## src/rtl/sico_if_buffer_pkg.sv

```systemverilog
// Shared helpers for the SiCo interface buffer: width arithmetic and occupancy op codes.
package sico_if_buffer_pkg;

  // Ceiling log2, usable in constant expressions; returns 0 for values <= 1.
  function automatic int sico_clog2(input int value);
    int result;
    result = 0;
    for (int i = 0; i < 31; i++) begin
      if ((1 << i) < value) result = i + 1;
    end
    return result;
  endfunction

  // Occupancy counter width: one extra bit so a full FIFO (count == DEPTH) is representable.
  function automatic int sico_count_width(input int depth);
    return sico_clog2(depth) + 1;
  endfunction

  typedef enum logic [1:0] {
    OCC_KEEP = 2'd0,
    OCC_INC  = 2'd1,
    OCC_DEC  = 2'd2,
    OCC_CLR  = 2'd3
  } occ_op_e;

endpackage

```

## src/rtl/sico_if_buffer_mem.sv

```systemverilog
// DEPTH x WIDTH register array with one synchronous write port and one asynchronous read port.
module sico_if_buffer_mem #(
  parameter int WIDTH = 1,
  parameter int DEPTH = 4,
  parameter int AW    = 2
) (
  input  logic             clk,
  input  logic             we,
  input  logic [AW-1:0]    waddr,
  input  logic [WIDTH-1:0] wdata,
  input  logic [AW-1:0]    raddr,
  output logic [WIDTH-1:0] rdata
);

  logic [WIDTH-1:0] mem [DEPTH];

  // Contents are don't-care after reset, so the array carries no reset.
  always_ff @(posedge clk) begin
    if (we) mem[waddr] <= wdata;
  end

  assign rdata = mem[raddr];

endmodule

```

## src/rtl/sico_if_buffer.sv

```systemverilog
// Elastic FIFO between the SiCo interface player and the DUT, with occupancy/peak/stall statistics.
module sico_if_buffer
  import sico_if_buffer_pkg::*;
#(
  parameter int WIDTH = 1,
  parameter int DEPTH = 4,
  parameter int CNTW  = 32
) (
  input  logic                               clk_i,
  input  logic                               rst_i,
  input  logic [WIDTH-1:0]                   data_i,
  input  logic                               valid_i,
  output logic                               hold_o,
  output logic [WIDTH-1:0]                   data_o,
  output logic                               valid_o,
  input  logic                               ready_i,
  input  logic                               flush_i,
  output logic [sico_count_width(DEPTH)-1:0] count_o,
  output logic [sico_count_width(DEPTH)-1:0] peak_o,
  output logic [CNTW-1:0]                    stall_o
);

  localparam int AW = sico_clog2(DEPTH);
  localparam int CW = sico_count_width(DEPTH);

  if (DEPTH < 2 || (DEPTH & (DEPTH - 1)) != 0) begin : g_bad_depth
    $error("sico_if_buffer: DEPTH must be a power of two and at least 2");
  end
  if (WIDTH < 1 || WIDTH > 1024) begin : g_bad_width
    $error("sico_if_buffer: WIDTH must be in 1..1024");
  end

  // Handshake: a beat moves on a rising edge when its valid is high and the
  // receiving side is not blocking (push: valid_i && !hold_o, pop: valid_o && ready_i).
  logic [AW-1:0]    wr_ptr, rd_ptr;
  logic [CW-1:0]    count_q, peak_q, count_nxt;
  logic [CNTW-1:0]  stall_q;
  logic [WIDTH-1:0] rdata;
  logic             full, push, pop;
  occ_op_e          occ_op;

  assign full    = (count_q == CW'(DEPTH));
  assign hold_o  = full;
  assign valid_o = (count_q != '0);
  assign push    = valid_i && !full && !flush_i;
  assign pop     = valid_o && ready_i && !flush_i;
  assign data_o  = valid_o ? rdata : '0;
  assign count_o = count_q;
  assign peak_o  = peak_q;
  assign stall_o = stall_q;

  always_comb begin
    occ_op    = OCC_KEEP;
    count_nxt = count_q;
    if (flush_i)           occ_op = OCC_CLR;
    else if (push && !pop) occ_op = OCC_INC;
    else if (pop && !push) occ_op = OCC_DEC;
    case (occ_op)
      OCC_INC: count_nxt = count_q + CW'(1);
      OCC_DEC: count_nxt = count_q - CW'(1);
      OCC_CLR: count_nxt = '0;
      default: count_nxt = count_q;
    endcase
  end

  always_ff @(posedge clk_i or posedge rst_i) begin
    if (rst_i) begin
      wr_ptr  <= '0;
      rd_ptr  <= '0;
      count_q <= '0;
      peak_q  <= '0;
      stall_q <= '0;
    end else begin
      count_q <= count_nxt;
      if (flush_i) begin
        wr_ptr <= '0;
        rd_ptr <= '0;
      end else begin
        if (push) wr_ptr <= wr_ptr + AW'(1);
        if (pop)  rd_ptr <= rd_ptr + AW'(1);
      end
      if (count_nxt > peak_q) peak_q <= count_nxt;
      // Stall statistic survives flush and saturates instead of wrapping.
      if (valid_i && hold_o && stall_q != '1) stall_q <= stall_q + CNTW'(1);
    end
  end

  sico_if_buffer_mem #(
    .WIDTH(WIDTH),
    .DEPTH(DEPTH),
    .AW   (AW)
  ) u_mem (
    .clk  (clk_i),
    .we   (push),
    .waddr(wr_ptr),
    .wdata(data_i),
    .raddr(rd_ptr),
    .rdata(rdata)
  );

endmodule

```

## config.mk

```make
export PLATFORM = asap7
export DESIGN_NAME = sico_if_buffer
export DESIGN_NICKNAME = d
export VERILOG_FILES = /design/src/rtl/sico_if_buffer_pkg.sv /design/src/rtl/sico_if_buffer_mem.sv /design/src/rtl/sico_if_buffer.sv
export SDC_FILE = /design/constraint.sdc
export NUM_CORES = 1
export LEC_CHECK = 0
export ABC_AREA = 1
export BUFFER_PORTS_ARGS = -buffer_cell BUFx2_ASAP7_75t_R
export CAP_MARGIN = 20
export CORE_ASPECT_RATIO = 1.1
export CORE_MARGIN = 1
export CORE_UTILIZATION = 54
export CORNER = BC
export CTS_BUF_LIST = BUFx8_ASAP7_75t_R
export DETAILED_ROUTE_END_ITERATION = 7
export PLACE_DENSITY_LB_ADDON = 0.05
export SLEW_MARGIN = 30
export SYNTH_ARGS = -nofsm -noshare
export SYNTH_HDL_FRONTEND = slang
export SYNTH_HIERARCHICAL = 1
export SYNTH_MINIMUM_KEEP_SIZE = 0
export SYNTH_SLANG_ARGS = --single-unit
```

## constraint.sdc

```tcl
# times in ps, capacitances in fF
create_clock -name clk_i -period 260 [get_ports clk_i]
set_clock_uncertainty 15 [all_clocks]
set_input_delay 52 -clock clk_i [delete_from_list [all_inputs] [get_ports clk_i]]
set_output_delay 52 -clock clk_i [all_outputs]
set_load 3 [all_outputs]
```

Word-level counts from Yosys, hierarchy flattened

Memory sizes are Yosys's and may differ from the RTL's.
Index checks and enable logic that the tools add are counted.

Bits in registers: 42
RAM bits: 4
Input port bits: 6
Word-level logic and storage cells: 43
Output and inout bits: 41
Memories kept: 1

Multiplexer cells: 11
Magnitude comparators: 1
Eq/ne operators: 5
Add/subtract/negate cells: 5
Reduce and logical (&&, ||, !) cells: 15

Memories:

| name      | depth | bits a word | read ports | clocked after memory_dff | wr ports | RTL line                 | RTL |
|---|---|---|---|---|---|---|---|
| u_mem.mem | 4     | 1           | 1          | 0                        | 1        | sico_if_buffer_mem.sv:15 | `logic [WIDTH-1:0] mem [DEPTH];` |

Operators by type and width:

| operator              | count |
|---|---|
| $add 32x1->32 const B | 1 |
| $ne 32x32->1 const B  | 1 |
| $mux 2                | 7 |
| $pmux 3 s3            | 1 |
| $logic_and 1x1->1     | 8 |
| $add 2x1->2 const B   | 2 |
| $eq 2x2->1 const B    | 2 |
| $logic_not 1->1       | 4 |
| $reduce_bool 2->1     | 2 |
| $add 3x1->3 const B   | 1 |
| $eq 3x3->1 const B    | 1 |
| $gt 3x3->1            | 1 |
| $mux 1                | 3 |
| $reduce_bool 3->1     | 1 |
| $sub 3x1->3 const B   | 1 |
| $eq 2x1->1 const B    | 1 |

Longest topological paths before layout

Gate-level depths: netlist (run 1).

Depth after elaboration: 12
Depth in mapped cells: 13
Depth with buffers taken out: 12

By module

The synthesis (run 1) kept the hierarchy.

Modules (own cells, without submodules):

| module             | cells each | area each (um^2) | instances |
|---|---|---|---|
| sico_if_buffer     | 286        | 38.899           | 1 |
| sico_if_buffer_mem | 38         | 4.432            | 1 |

Worst setup path before layout (run 1)

No wires, ideal clock.

Path type: register to register
Start point: register stall_q[18] (netlist: stall_o[18])
End point: register stall_q[6] (netlist: stall_o[6])
Data required time: 230.3 ps
Arrival time: 225.5 ps
Path buffers: 1
Clock period less this slack: 255.2 ps
Setup slack: 4.8 ps
Stages on the path, launching flop included: 11
Cells stage by stage: DFFASRHQNx1 INVx1 AND4x1 NAND2x1 NOR2x1 NAND2x1 NOR2x1 AOI21x1 BUFx6f NAND3x1 XOR2x2

Cells in the longest elaborated chain, start to end: 2

RTL lines:

| element                | RTL line             | RTL |
|---|---|---|
| from (decl)            | sico_if_buffer.sv:37 | `logic [CNTW-1:0] stall_q;` |
| from (signal assigned) | sico_if_buffer.sv:84 | `if (valid_i && hold_o && stall_q != '1) stall_q <= stall_q + CNTW'(1);` |
| $ne 32x32->1           | sico_if_buffer.sv:84 |  |
| $logic_and 1x1->1      | sico_if_buffer.sv:84 |  |

No other way between the ends.
A chain may end at the register's enable or synchronous reset.

Worst setup path after layout (run 1)

Start point: register stall_q[9] (netlist: stall_o[9])
End point: register stall_q[29] (netlist: stall_o[29])

Cells in the longest elaborated chain, start to end: 2
Elaborated cells on any way between the ends: 3

RTL lines:

| element |
|---|
| branches (longest 2 deep; another with $add 32x1->32) |

Parallel ways; which one is timed is not known.

==> results of run 1 <==
==> layout by cell type, fill, tap and decap left out, types with 2 or more instances in the layout <==
cell type    instances
NAND3x1             15
INVx3                3
DFFASRHQNx1         42
BUFx6f               4
INVx1               63
DFFHQNx1             4
AND3x1              18
AOI21x1             12
AOI211x1             2
NAND2x1             27
OAI21x1             24
TIEHIx1             42
XOR2x2              17
BUFx8                5
AND4x1               3
BUFx2               48
NAND2x2              6
BUFx3               30
NOR2x1              36
AND2x2              19
AO21x1               4
NOR2x2               4
INVx2                7
OA21x2               8
==> timing repair <==
action                                  4_1_cts  5_1_grt
resized for setup                             0        1
hold endpoints to repair                      0        0
endpoints found under the setup margin        0        8
setup buffers                                 0       13
==> worst register-to-register path: cells and delay by family, from the launching register on <==
family                 cells  stage delay [ps]
AND/OR/NAND/NOR            7              113
flip-flops                 1               45
XOR/XNOR                   1               24
AO/OA/AOI/OAI              1               22
buffers and inverters      1               21
==> kinds of logic (layout without fill, tap and decap cells) <==
logic type	Yosys count	in the layout
AND/OR/NAND/NOR	133	133
XOR/XNOR	18	18
buffers and inverters	75	161
AO/OA/AOI/OAI	51	51
other	1	42
flip-flops	46	46
==> final cells by class <==
class	count	share of cell area
clock inverter	3	0.00349
clock buffer	5	0.0161
tie	42	0.0338
sequential	46	0.314
tap	68	0.0365
timing repair buffer	82	0.123
multi-input combinational	202	0.412
inverter	71	0.0603
==> report_power, final <==
group	total, mW	internal, mW	switching [mW]	leakage, nW
logic	0.519	0.214	0.304	26.1
registers	0.330	0.281	0.0485	5.42
clock network	0.184	0.0919	0.0925	0.875
==> worst max path at each step <==
stage               cells after the start                 endpoint                     from  slack, ps
finish                                 10  stall_o[29]$_DFFE_PP0P_   stall_o[9]$_DFFE_PP0P_          6
global placement                       12    peak_o[1]$_DFFE_PP0N_                  ready_i          8
floorplan                              10   stall_o[6]$_DFFE_PP0P_  stall_o[18]$_DFFE_PP0P_          5
CTS                                    10  stall_o[16]$_DFFE_PP0P_   stall_o[0]$_DFFE_PP0P_          2
detailed placement                     10  stall_o[16]$_DFFE_PP0P_   stall_o[0]$_DFFE_PP0P_          5
global route                           10  stall_o[16]$_DFFE_PP0P_   stall_o[9]$_DFFE_PP0P_       -0.9
==> sequential cells by signal, indices dropped and copies added (netlist names) <==
name,flops
count_o,3
peak_o,3
rd_ptr,2
stall_o,32
u_mem/mem,4
wr_ptr,2
==> routing by layer <==
layer,track usage,up-vias
M7,0,-
M4,0.0206,30
M1,-,1201
M2,0.153,1578
M5,0.0237,0
M6,0,0
M3,0.176,115
==> through the flow <==
| step | power (mW) | area (sq um) |
|---|---|---|
| detailed placement | 0.823 | 51.9 |
| floorplan | 0.727 | 45.1 |
| finish | 1.03 | 54.4 |
| global placement | 0.819 | 51.9 |
| CTS | 1.00 | 52.9 |
| global route | 1.07 | 54.4 |
==> impl_metrics.env, run 1 <==
export IMPL_hold_depth=3
export IMPL_wl_um=741
export IMPL_tightest_slew_ps=97.3
export IMPL_arrival_ps=262
export IMPL_fin_cells=519
export IMPL_clock_latency_ps=37
export IMPL_p_leak_nw=32.4
export IMPL_regToRegSetupSlack_ps=6
export IMPL_areaGrowthSynthToFinish_pct=25.5
export IMPL_status="complete, no violations"
export IMPL_synth_most_common_cell="INVx1"
export IMPL_seq_area_frac_synth=0.394
export IMPL_synthAdderAreaFrac=0
export IMPL_yosys_area_top_type_share=0.367
export IMPL_firstDrtPassIters=2
export IMPL_endpoint_kind="flop"
export IMPL_syn_avg_cell_area_sq_um=0.134
export IMPL_hold_class="in2reg"
export IMPL_core_sq_um=77.8
export IMPL_dp_cells=496
export IMPL_io_buffer_count=46
export IMPL_fin_crit_ps=254
export IMPL_place_ws_ps=4.58
export IMPL_relSlewSlack=0.696
export IMPL_finalMaxSlewViolations=0
export IMPL_worst_path_largest_cell_delay_ps=45
export IMPL_avgRoutedWirePerCell_um=1.43
export IMPL_min_to="u_mem/mem[1]$_DFFE_PP_"
export IMPL_synth_cell_type_count=29
export IMPL_fin_ws_ps=6.17
export IMPL_num_fill_cells=447
export IMPL_n_antenna_cell=0
export IMPL_m2_length_um=271
export IMPL_crit_path_top_delay_cell="DFFASRHQNx1"
export IMPL_reg2regPathDepth=10
export IMPL_vias=2924
export IMPL_fin_nets=456
export IMPL_grt_pass1_vias=2797
export IMPL_synth_comb_area_leader="simple AND/OR/NAND/NOR gates"
export IMPL_tns_ps=0
export IMPL_rr_endpoint="stall_o[29]$_DFFE_PP0P_"
export IMPL_wl_m3_um=395
export IMPL_cts_root_buf="BUFx8"
export IMPL_cts_tree="built"
export IMPL_synth_xor_area_share=0.0666
export IMPL_path_cells="NOR2x1 -> AND2x2 -> NAND3x1 -> NOR2x1 -> NAND2x1 -> NOR2x1 -> AOI21x1 -> BUFx6f -> AND2x2 -> XOR2x2"
export IMPL_netlist_top_cells_count="INVx1, DFFASRHQNx1, NOR2x1"
export IMPL_die_area_sq_um=120
export IMPL_synthFlopType="DFFASRHQNx1"
export IMPL_fin_util=0.699
export IMPL_rows=34
export IMPL_numCtsBuffers=5
export IMPL_drive_gt1_frac=0.348
export IMPL_period_share=0.976
export IMPL_gp_congestion=0.529
export IMPL_syn_area_sq_um=43.3
export IMPL_fmax_mhz=3940
export IMPL_path_clk_slew_ps=14
export IMPL_required_ps=268
export IMPL_crit_type="reg2reg"
export IMPL_grt_pass1_wl_um=1210
export IMPL_maxCapViolations=0
export IMPL_multi_input_comb_area_sq_um=22.4
export IMPL_io_pins=47
export IMPL_dpl_hpwl_um=583
export IMPL_finalSetupViolCount=0
export IMPL_synth_simple_area_share=0.314
export IMPL_overflow=0
export IMPL_drc=0
export IMPL_dr_wl_m4_um=45
export IMPL_pwr_density_cell_nw_per_um2=19000
export IMPL_synth_seq_cells=46
export IMPL_drtAntennaViolNets=0
export IMPL_synth_compound_area_frac=0.135
export IMPL_htreeDepth=2
export IMPL_die_x_um=10.5
export IMPL_holdWs_ps=20.1
export IMPL_startpoint_type="flop"
export IMPL_drt_iter0_drc=50
export IMPL_crit_fanout=6
export IMPL_cp_common_cell="NOR2x1"
export IMPL_reg2reg_from="stall_o[9]$_DFFE_PP0P_"
export IMPL_grt_max_degree=43
export IMPL_finalHoldViolCount=0
export IMPL_initial_utilization=0.557
export IMPL_crit_buf_inv=1
export IMPL_synth_area_top_cells="DFFASRHQNx1, NOR2x1, OAI21x1"
export IMPL_cts_sinks=46
export IMPL_cp_top_family="simple AND/OR/NAND/NOR gates"
export IMPL_yosysWarnings=33
export IMPL_yosys_area_top_type="DFFASRHQNx1"
export IMPL_routed_top_layer="M5"
export IMPL_grtUsageTotal=0.0772
export IMPL_synthCells=324
export IMPL_worstHoldStart="data_i"
export IMPL_ctsHoldBuffers=0
export IMPL_die_y_um=11.4
export IMPL_vdd_ir_drop_max_mv=6.40
export IMPL_async_reset_ff_frac=0.913
export IMPL_viasPerCell=5.63
export IMPL_regArea_sq_um=17.1
export IMPL_clock_path_buffers=2
No activity file was read; power rests on OpenSTA's default activity.
==> run 2, diff against run 1 <==
--- a/config.mk
+++ b/config.mk
@@ -6,10 +6,8 @@
 export NUM_CORES = 1
 export LEC_CHECK = 0
 export ABC_AREA = 1
-export BUFFER_PORTS_ARGS = -buffer_cell BUFx2_ASAP7_75t_R
+export BUFFER_PORTS_ARGS = -buffer_cell BUFx4_ASAP7_75t_R
 export CAP_MARGIN = 20
-export CORE_ASPECT_RATIO = 1.1
-export CORE_MARGIN = 1
 export CORE_UTILIZATION = 54
 export CORNER = BC
 export CTS_BUF_LIST = BUFx8_ASAP7_75t_R
==> impl_metrics.env, run 2 (same netlist as run 1, synthesis figures left out) <==
export IMPL_m2_length_um=293
export IMPL_p_leak_nw=33.4
export IMPL_vdd_ir_drop_max_mv=5.16
export IMPL_finalSetupViolCount=0
export IMPL_avgRoutedWirePerCell_um=1.40
export IMPL_n_antenna_cell=0
export IMPL_dp_cells=492
export IMPL_ctsHoldBuffers=0
export IMPL_htreeDepth=2
export IMPL_grt_busiest_layer="M2"
export IMPL_cts_resized=0
export IMPL_required_ps=269
export IMPL_gp_congestion=0.564
export IMPL_regToRegSetupSlack_ps=6
export IMPL_path_clk_slew_ps=14
export IMPL_initial_utilization=0.563
export IMPL_fin_cells=503
export IMPL_grt_max_degree=43
export IMPL_clock_path_buffers=2
export IMPL_status="complete, no violations"
export IMPL_firstDrtPassIters=3
export IMPL_io_buffer_count=46
export IMPL_period_share=0.976
export IMPL_grt_pass1_vias=2827
export IMPL_die_x_um=11.0
export IMPL_die_y_um=11.0
export IMPL_grtUsageTotal=0.0757
export IMPL_wl_m3_um=338
export IMPL_viasPerCell=5.78
export IMPL_cts_root_buf="BUFx8"
export IMPL_core_sq_um=77.0
export IMPL_rsz0062_at_grt="no"
export IMPL_tightest_slew_ps=99.7
export IMPL_overflow=0
export IMPL_fin_nets=444
export IMPL_crit_fanout=15
export IMPL_finalHoldViolCount=0
export IMPL_startpoint_type="flop"
export IMPL_dr_wl_m4_um=50
export IMPL_endpoint_kind="flop"
export IMPL_relSlewSlack=0.688
export IMPL_hold_class="reg2reg"
export IMPL_arrival_ps=262
export IMPL_use_m3=0.148
export IMPL_drtAntennaViolNets=0
export IMPL_io_pins=47
export IMPL_clock_latency_ps=37
export IMPL_finalMaxSlewViolations=0
export IMPL_areaGrowthSynthToFinish_pct=25.8
export IMPL_wl_um=705
export IMPL_cts_sinks=46
export IMPL_final_cell_mix="INVx1, BUFx4, DFFASRHQNx1, TIEHIx1, NOR2x1"
export IMPL_cts_tree="built"
export IMPL_m2_usage=0.174
export IMPL_drt_iter0_drc=49
export IMPL_holdWs_ps=22.2
export IMPL_numCtsBuffers=5
export IMPL_num_fill_cells=451
export IMPL_grt_pass1_wl_um=1220
export IMPL_tns_ps=0
export IMPL_maxCapViolations=0
export IMPL_drive_gt1_frac=0.328
export IMPL_dpl_hpwl_um=565
export IMPL_cts_setup_buffers=0
export IMPL_largest_reg_flops=32
export IMPL_drc=0
export IMPL_final_common_cell="INVx1"
export IMPL_fmax_mhz=3940
export IMPL_fin_crit_ps=254
export IMPL_crit_type="reg2reg"
export IMPL_m4_usage=0.0256
export IMPL_pwr_density_cell_nw_per_um2=19200
export IMPL_rows=32
export IMPL_vias=2909
export IMPL_die_area_sq_um=120
==> run 2: worst paths after layout <==
path	start	endpoint	cells past startpoint
max	stall_o[0]$_DFFE_PP0P_	stall_o[12]$_DFFE_PP0P_	10
min	stall_o[31]$_DFFE_PP0P_	stall_o[31]$_DFFE_PP0P_	1
max reg2reg	stall_o[0]$_DFFE_PP0P_	stall_o[12]$_DFFE_PP0P_	10
min reg2reg	stall_o[31]$_DFFE_PP0P_	stall_o[31]$_DFFE_PP0P_	1
max in group asynchronous	rst_i	stall_o[27]$_DFFE_PP0P_	3
min in group asynchronous	rst_i	stall_o[0]$_DFFE_PP0P_	3
==> run 2: critical path: stages, from the launching register on <==
cell,delay [ps]
DFFASRHQNx1,45
NOR2x1,15
AND2x2,22
NAND3x1,15
NOR2x1,15
NAND2x1,15
NOR2x1,12
AOI21x1,17
BUFx6f,22
AND2x2,19
XOR2x2,24
==> run 2: final cells by class <==
class / instances / area [sq um] / share of cell area
tap: 64 / 1.87 / 0.0342
clock buffer: 6 / 1.05 / 0.0193
timing repair buffer: 70 / 6.91 / 0.127
tie: 42 / 1.84 / 0.0337
sequential: 46 / 17.1 / 0.313
clock inverter: 2 / 0.117 / 0.00214
multi-input combinational: 202 / 22.4 / 0.410
inverter: 71 / 3.28 / 0.0602
==> run 2: layer usage <==
metal	vias up	part of all wire
M7	-	0
M6	0	0
M5	0	0.031
M4	34	0.071
M3	104	0.48
M2	1594	0.42
M1	1177	-
==> run 2: through the flow <==
stage	worst slack [ps]	area (sq um)	util	power (mW)
floorplan	4.81	45.1	-	0.727
global route	2.31	54.5	0.708	1.09
detailed placement	5.79	53.1	0.690	0.855
finish	6.31	54.5	0.708	1.05
global placement	7.39	53.1	0.690	0.851
CTS	3.65	54.3	0.705	1.05
==> run 2: report_power, final <==
group	internal, mW	switching (mW)	total [mW]	leakage [nW]
clock	0.107	0.0916	0.199	0.978
combinational	0.222	0.302	0.524	27.0
sequential	0.281	0.0441	0.325	5.42
==> run 3, diff against run 2 <==
==> constraint.sdc (replaced) <==
# times in ps, capacitances in fF
create_clock -name clk_i -period 212 [get_ports clk_i]
set_clock_uncertainty 15 [all_clocks]
set_input_delay 42.4 -clock clk_i [delete_from_list [all_inputs] [get_ports clk_i]]
set_output_delay 42.4 -clock clk_i [all_outputs]
set_load 3 [all_outputs]
==> impl_metrics.env, run 3 (same netlist as run 1, synthesis figures left out) <==
export IMPL_placed_cell_area_sq_um=59.0
export IMPL_cts_tree="built"
export IMPL_fmax_mhz=4150
export IMPL_numCtsBuffers=5
export IMPL_largest_reg_flops=32
export IMPL_fin_nets=520
export IMPL_relSlewSlack=0.794
export IMPL_drt_iter0_drc=66
export IMPL_drtAntennaViolNets=0
export IMPL_io_pins=47
export IMPL_overflow=0
export IMPL_path_cells="NOR2x1 -> AND3x2 -> NAND3x2 -> NOR2x2 -> NAND2x2 -> NOR2x1 -> AOI21x1 -> BUFx6f -> BUFx6f -> NAND3x2 -> XOR2x2"
export IMPL_worstHoldStart="data_i"
export IMPL_wl_m3_um=440
export IMPL_initial_utilization=0.563
export IMPL_fin_cells=578
export IMPL_place_ws_ps=-34.1
export IMPL_gp_congestion=0.544
export IMPL_p_leak_nw=43.1
export IMPL_grt_pass1_wl_um=1390
export IMPL_io_buffer_count=46
export IMPL_min_to="u_mem/mem[3]$_DFFE_PP_"
export IMPL_grt_max_degree=25
export IMPL_dr_wl_m4_um=65
export IMPL_tightest_slew_ps=65.9
export IMPL_avgRoutedWirePerCell_um=1.41
export IMPL_crit_path_top_delay_cell="DFFASRHQNx1"
export IMPL_m2_length_um=288
export IMPL_multi_input_comb_area_sq_um=23.5
export IMPL_die_x_um=11.0
export IMPL_rows=32
export IMPL_period_share=1.14
export IMPL_firstDrtPassIters=4
export IMPL_regArea_sq_um=17.1
export IMPL_fin_crit_ps=241
export IMPL_clock_latency_ps=37
export IMPL_maxCapViolations=0
export IMPL_finalSetupViolCount=36
export IMPL_p_total_mw=1.43
export IMPL_status="complete, but fails checks"
export IMPL_rr_endpoint="stall_o[20]$_DFFE_PP0P_"
export IMPL_finalMaxSlewViolations=0
export IMPL_htreeDepth=2
export IMPL_n_antenna_cell=0
export IMPL_viasPerCell=5.65
export IMPL_die_area_sq_um=120
export IMPL_crit_fanout=6
export IMPL_grt_pass1_vias=3233
export IMPL_arrival_ps=249
export IMPL_num_fill_cells=399
export IMPL_path_clk_slew_ps=14
export IMPL_wl_um=815
export IMPL_drc=0
export IMPL_hold_class="in2reg"
export IMPL_grtUsageTotal=0.0867
export IMPL_areaGrowthSynthToFinish_pct=44.8
export IMPL_crit_type="reg2reg"
export IMPL_dpl_hpwl_um=660
export IMPL_final_common_cell="BUFx3"
export IMPL_hold_depth=3
export IMPL_vdd_ir_drop_max_mv=6.80
export IMPL_vias=3265
export IMPL_dp_cells=551
export IMPL_pwr_density_cell_nw_per_um2=22700
export IMPL_rsz0062_at_grt="yes"
export IMPL_reg2reg_from="stall_o[7]$_DFFE_PP0P_"
export IMPL_regToRegSetupSlack_ps=-29
export IMPL_tns_ps=-704
export IMPL_endpoint_kind="flop"
export IMPL_worst_path_largest_cell_delay_ps=46
export IMPL_finalHoldViolCount=0
export IMPL_cts_sinks=46
export IMPL_drive_gt1_frac=0.465
export IMPL_fin_ws_ps=-28.8
export IMPL_violations="setup timing"
export IMPL_cts_root_buf="BUFx8"
export IMPL_design_area_sq_um=62.8
export IMPL_reg2regPathDepth=11
export IMPL_startpoint_type="flop"
export IMPL_die_y_um=11.0
export IMPL_ctsHoldBuffers=0
export IMPL_core_sq_um=77.0
export IMPL_required_ps=220
export IMPL_clock_path_buffers=2
export IMPL_final_cell_mix="BUFx3, INVx1, DFFASRHQNx1, TIEHIx1, BUFx4"
==> run 3: cell types whose count changed in the layout (fill, tap and decap cells not counted), sizes merged <==
cell / previous run / this run
BUF: 76 / 151
==> run 3: cell type report <==
cell class / instances / share of cell area
Tie cell: 42 / 0.0293
Sequential cell: 46 / 0.272
Clock buffer: 5 / 0.0139
Clock inverter: 2 / 0.00139
Multi-Input combinational cell: 202 / 0.375
Timing Repair Buffer: 146 / 0.224
Tap cell: 64 / 0.0297
Inverter: 71 / 0.0541
==> run 3: power breakdown <==
| group | internal (mW) | leakage (nW) | switching, mW | total [mW] |
|---|---|---|---|---|
| logic | 0.391 | 36.9 | 0.421 | 0.812 |
| registers | 0.345 | 5.42 | 0.0546 | 0.399 |
| clock network | 0.109 | 0.794 | 0.105 | 0.214 |
| total | 0.845 | 43.1 | 0.581 | 1.43 |
==> run 3: worst max-delay path by stage <==
stage / startpoint / to / slack, ps / cells past startpoint
2_1_floorplan: count_o[2]$_DFF_PP0_ / peak_o[1]$_DFFE_PP0N_ / -39 / 10
4_1_cts: stall_o[10]$_DFFE_PP0P_ / stall_o[16]$_DFFE_PP0P_ / -29 / 10
5_1_grt: stall_o[15]$_DFFE_PP0P_ / stall_o[20]$_DFFE_PP0P_ / -36 / 11
6_report: stall_o[7]$_DFFE_PP0P_ / stall_o[20]$_DFFE_PP0P_ / -29 / 11
3_3_place_gp: stall_o[7]$_DFFE_PP0P_ / stall_o[12]$_DFFE_PP0P_ / -30 / 10
3_5_place_dp: stall_o[7]$_DFFE_PP0P_ / stall_o[12]$_DFFE_PP0P_ / -34 / 10
==> run 3: critical path, delay by kind of cell, from the launching register on <==
family,cells,cell delay (ps)
AOI/OAI and AO/OA,1,14
xor gates and xnor gates,1,26
buffers and inverters,2,35
and+or+nand+nor,7,89
DFF,1,46
==> run 3: metrics by stage <==
step | utilization | hold WS (ps)
6_report | 0.815 | 13.8
3_5_place_dp | 0.766 | 22.8
5_1_grt | 0.815 | 14.3
4_1_cts | 0.801 | 13.9
2_1_floorplan | - | 20.9
3_3_place_gp | 0.766 | 21.7
==> run 3: layer usage <==
metal	up-vias	global-route usage	part of all wire
M4	30	0.0216	0.080
M2	1764	0.181	0.35
M1	1325	-	-
M3	146	0.194	0.54
M5	0	0.0207	0.026
M6	0	0	0
M7	-	0	0
==> run 3: repair_timing <==
item | in CTS | in global routing
setup endpoints to repair | 36 | 39
gates cloned | 1 | 0
setup buffers | 11 | 9
pin swaps | 11 | 9
gates resized for setup | 23 | 7
